==> config.mk <==
export PLATFORM = ihp-sg13g2
export DESIGN_NAME = regfile_param
export DESIGN_NICKNAME = d
export VERILOG_FILES = /design/src/rtl/regfile_param.sv
export SDC_FILE = /design/constraint.sdc
export NUM_CORES = 2
export LEC_CHECK = 0
export ABC_CLOCK_PERIOD_IN_PS = 3200
export BUFFER_PORTS_ARGS = -buffer_cell sg13g2_buf_2
export CAP_MARGIN = 10
export CORE_MARGIN = 20
export CORE_UTILIZATION = 47
export DETAILED_ROUTE_END_ITERATION = 7
export PLACE_DENSITY_LB_ADDON = 0.25
export SETUP_SLACK_MARGIN = 0.5
export SLEW_MARGIN = 20
export SYNTH_ARGS = -nofsm -noshare
export SYNTH_HDL_FRONTEND = slang
export SYNTH_SLANG_ARGS = --single-unit
==> constraint.sdc <==
create_clock -name CLK -period 3.2 [get_ports CLK]
set_clock_uncertainty 0.05 [all_clocks]
set_input_delay 0.48 -clock CLK [delete_from_list [all_inputs] [get_ports CLK]]
set_output_delay 0.48 -clock CLK [all_outputs]
set_load 0.05 [all_outputs]
==> src/rtl/regfile_param.sv <==
// regfile_param: two-read/one-write register file with a self-clearing reset sweep.
// Optional macro REGFILE_BYPASS_EN enables write-first forwarding to the read ports.
module regfile_param #(
  parameter int XLEN  = 32,
  parameter int NREGS = 32,
  parameter int AW    = 5
) (
  input  logic            CLK,
  input  logic            RST,
  input  logic [AW-1:0]   A1,
  input  logic [AW-1:0]   A2,
  input  logic [AW-1:0]   A3,
  input  logic [XLEN-1:0] WD3,
  input  logic            WE3,
  output logic [XLEN-1:0] RD1,
  output logic [XLEN-1:0] RD2,
  output logic            BUSY
);

  localparam logic [0:0] ST_CLEAR = 1'b0;
  localparam logic [0:0] ST_IDLE  = 1'b1;

  localparam logic [AW-1:0] CNT_FIRST = AW'(1);
  localparam logic [AW-1:0] CNT_LAST  = AW'(NREGS - 1);
  localparam logic [AW:0]   NREGS_EXT = (AW + 1)'(NREGS);

  logic [0:0]      state;
  logic [AW-1:0]   cnt;
  logic            busy;
  logic            a3_legal;
  logic            wr_ok;
  logic [XLEN-1:0] mem [1:NREGS-1];

  assign busy     = (state == ST_CLEAR);
  assign BUSY     = busy;
  assign a3_legal = (A3 != '0) && ({1'b0, A3} < NREGS_EXT);
  assign wr_ok    = WE3 && !busy && a3_legal;

  // Clear sweep: walk cnt from 1 to NREGS-1, then park in IDLE.
  always_ff @(posedge CLK or posedge RST) begin
    if (RST) begin
      state <= ST_CLEAR;
      cnt   <= CNT_FIRST;
    end else begin
      unique case (1'b1)
        (state == ST_CLEAR): begin
          cnt <= cnt + AW'(1);
          if (cnt == CNT_LAST)
            state <= ST_IDLE;
        end
        (state == ST_IDLE): begin
          state <= ST_IDLE;
        end
        default: begin
          state <= ST_CLEAR;
          cnt   <= CNT_FIRST;
        end
      endcase
    end
  end

  // Storage: sweep zeroes during CLEAR, normal writes only in IDLE;
  // nothing is written while reset is held. x0 has no storage.
  always_ff @(posedge CLK) begin
    if (!RST) begin
      for (int i = 1; i < NREGS; i++) begin
        if (busy && (cnt == AW'(i)))
          mem[i] <= '0;
        else if (wr_ok && (A3 == AW'(i)))
          mem[i] <= WD3;
      end
    end
  end

  // Read port 1: zero when busy, for x0 and for out-of-range addresses.
  always_comb begin
    RD1 = '0;
    if (!busy) begin
      for (int i = 1; i < NREGS; i++) begin
        if (A1 == AW'(i))
          RD1 = mem[i];
      end
`ifdef REGFILE_BYPASS_EN
      if (wr_ok && (A3 == A1))
        RD1 = WD3;
`endif
    end
  end

  // Read port 2: same decode as port 1.
  always_comb begin
    RD2 = '0;
    if (!busy) begin
      for (int i = 1; i < NREGS; i++) begin
        if (A2 == AW'(i))
          RD2 = mem[i];
      end
`ifdef REGFILE_BYPASS_EN
      if (wr_ok && (A3 == A2))
        RD2 = WD3;
`endif
    end
  end

endmodule
==> results by group <==
Route
  – Routed wire length: 416 mm
  – DRT iter0 DRCs: 8905
  – Via Count: 59157
  – Antenna viol nets, final: 0
  – DR vias/cell: 7.94
  – DR WL/cell: 55.8 um
  – Pre-antenna DRT Iters: 7
  – DRC errors left: 0

Clock tree
  – Clock tree buffer depth: 4
  – # hold bufs at CTS: 0
  – Clock Sinks: 998
  – CTS buffer count: 174
  – Clk Latency, worst-skew pair: 0.41 ns
  – H-tree depth: 5
  – Worst-path clk slew: 0.02 ns
  – Root Driver: buf_16
  – TritonCTS clock tree: built

Global routing
  – Antenna violations before repair: 0
  – Largest net degree at the start of global routing: 17
  – Overall Global Routing Usage: 21.1%
  – Total grt overflow: 0
  – Vias in the first global route: 53297
  – First-pass GRT wire length: 539 mm

Power
  – Power Density: 288 mW/mm^2
  – Peak VDD IR: 0.0171 V
  – P_leak: 6.30 uW

Finish
  – Fillers: 11349
  – Post-Layout Cell Count: 7452
  – Nets: 7500
  – N_diodes: 0
  – Area grow syn2layout: 16.8%
  – Share of cells above drive strength 1: 11.5%

Synthesis
  – Post-synthesis compound-gate area fraction: 21.9%
  – Synth top area share: 50.3%
  – Xor/xnor share of the synthesized area: 0.0747%
  – Post-synth top area cell: dfrbpq_1
  – Most used DFF post-synth: dfrbpq_1
  – Yosys reg bits: 998
  – Most common library cells after synthesis: a22oi_1 (1691), inv_1 (1014), dfrbpq_1 (998), nand2_1 (313), buf_4 (207)
  – Synth area leaders: dfrbpq_1 (50%), a22oi_1 (19%), inv_1 (5.7%)
  – Mean Syn Cell Area: 16.5 sq um
  – Post-synthesis sequential area ratio: 50.3%
  – Number of synthesis warnings: 2
  – Count leader, synth: a22oi_1
  – Simple-gate share of the synthesized area: 9.87%
  – Distinct cell type count after synthesis: 41
  – Post-Syn Area: 0.0972 sq mm
  – Cells after Synth: 5899
  – Mux cell area share after synthesis: 1.93%
  – Main combinational cell family by area after synthesis: compound AO/OA/AOI/OAI gates

Timing
  – Final Worst Setup Slack: 0.400 ns
  – Final Max Tran Viols: 0
  – Fin crit share: 87.5%
  – Worst-Margin Slew: 1.29 ns
  – RSZ-0062 raised after global routing: yes
  – Setup violators final: 0
  – Hold Vio Cnt, Final: 0
  – Max-fanout violation count: 1
  – Achievable Freq: 357 MHz
  – Minimum clock period after layout: 2.80 ns
  – Hold Slack: 0.218 ns
  – Max transition margin: 48.7%

Outcome
  – Status: finished with violations
  – Failing checks: max-fanout violations

Critical path
  – Critical setup path kind: input port to output pin
  – Critical path required time: 2.67 ns
  – Worst setup EP type: output pin
  – Crit path max fanout: 8
  – CP Data Arrival Time: 2.27 ns
  – Startpoint Class: input port

Floorplanning
  – Tapcells: 0
  – Die Area: 0.245 sq mm
  – Initial Util: 47.5%
  – Die Height: 495 um
  – I/O pin total: 115
  – Row cnt: 119
  – Core Area: 0.204 sq mm
  – Die Wd: 495 um

Place
  – DP Wirelength: 319 mm
  – Number of port buffers: 114
  – Final Wtd Congestion: 0.690
  – Placed cells: 7201
  – Pre-CTS setup slack: 0.00356 ns

Hold path
  – Worst hold path class: input port to flop

Flow run
  – Max Cap Violations: 0
[what timing repair did]
| action | CTS | global route |
|---|---|---|
| setup endpoints to repair | 73 | 81 |
| pin swaps | 13 | 21 |
| gates resized for setup | 214 | 175 |
| setup buffers | 58 | 15 |
| endpoints found under the hold margin | 0 | 0 |
[cells by family after synthesis]
group,count (synthesis)
other,1
AOI/OAI and AO/OA,1999
muxes,100
and+or+nand+nor,1062
xor gates and xnor gates,5
buffers and inverters,1734
DFF,998
[layer usage]
metal   GRT usage (%)  wire length [um]  vias to the layer above  share of wire, %
Metal1              -                 -                    23770                 -
Metal2           41.6            142000                    26774                34
Metal3           34.6            180000                     6922                43
Metal4           6.65             72500                     1691                17
Metal5           2.37             21200                        -               5.1
[power by group]
| part | switching (uW) | internal [uW] | total [uW] |
|---|---|---|---|
| sequential | 583 | 17800 | 18400 |
| clock | 4180 | 8060 | 12200 |
| combinational | 1380 | 621 | 2000 |
| total | 6140 | 26500 | 32700 |
[metrics by stage]
step / cell area (sq um) / util [%] / power, uW / TNS (ns)
2_1_floorplan: 104000 / - / 19400 / 0
3_3_place_gp: 103000 / 50.4 / 20200 / -0.0101
3_5_place_dp: 103000 / 50.4 / 20300 / 0
4_1_cts: 113000 / 55.0 / 32300 / 0
5_1_grt: 114000 / 55.5 / 33100 / 0
6_report: 114000 / 55.5 / 32700 / 0
[placed cells by master, fill, tap and decap left out, types with 97 or more instances in the layout]
cell and n:
inv_1 1012, nor2_1 126, nand2_1 310, o21ai_1 183, a22oi_1 1691, buf_1 594, buf_4 159, mux2_1 97
nand4_1 144, tiehi 992, dfrbpq_1 998, buf_16 177, buf_2 311
[sequential cells by signal, summed over array words and instances, names as in the netlist]
name	count
mem	992
cnt	5
state	1
[area by class of cell]
cell class                 instances  area (sq um)  area share, %
timing repair buffer            1102         10300           9.10
clock inverter                     1          7.26        0.00639
clock buffer                     177          8030           7.07
sequential                       998         48900           43.1
inverter                        1016          5540           4.88
tie                              992          7200           6.34
multi-input combinational       3166         33600           29.5
[final timing paths]
path	slack, ns	endpoint	cells after the start	from
max in group asynchronous	2.65	state	2	RST
hold reg to reg	0.24	cnt[0]	1	cnt[0]
min in group asynchronous	0.42	cnt[1]	2	RST
setup reg to reg	0.54	mem[0][34]	9	state
setup / recovery	0.40	RD2[1]	11	A2[3]
hold / removal	0.22	mem[0][929]	3	WD3[1]
[worst max-delay path: stages]
cell and delay [ns]:
buf_2 0.18, nand2_2 0.17, buf_2 0.17, buf_4 0.11, nor2_1 0.18, buf_2 0.28, a22oi_1 0.13, and2_1 0.09
and4_1 0.10, a21oi_1 0.16, buf_4 0.19
Power figures use the tool's default switching activity.
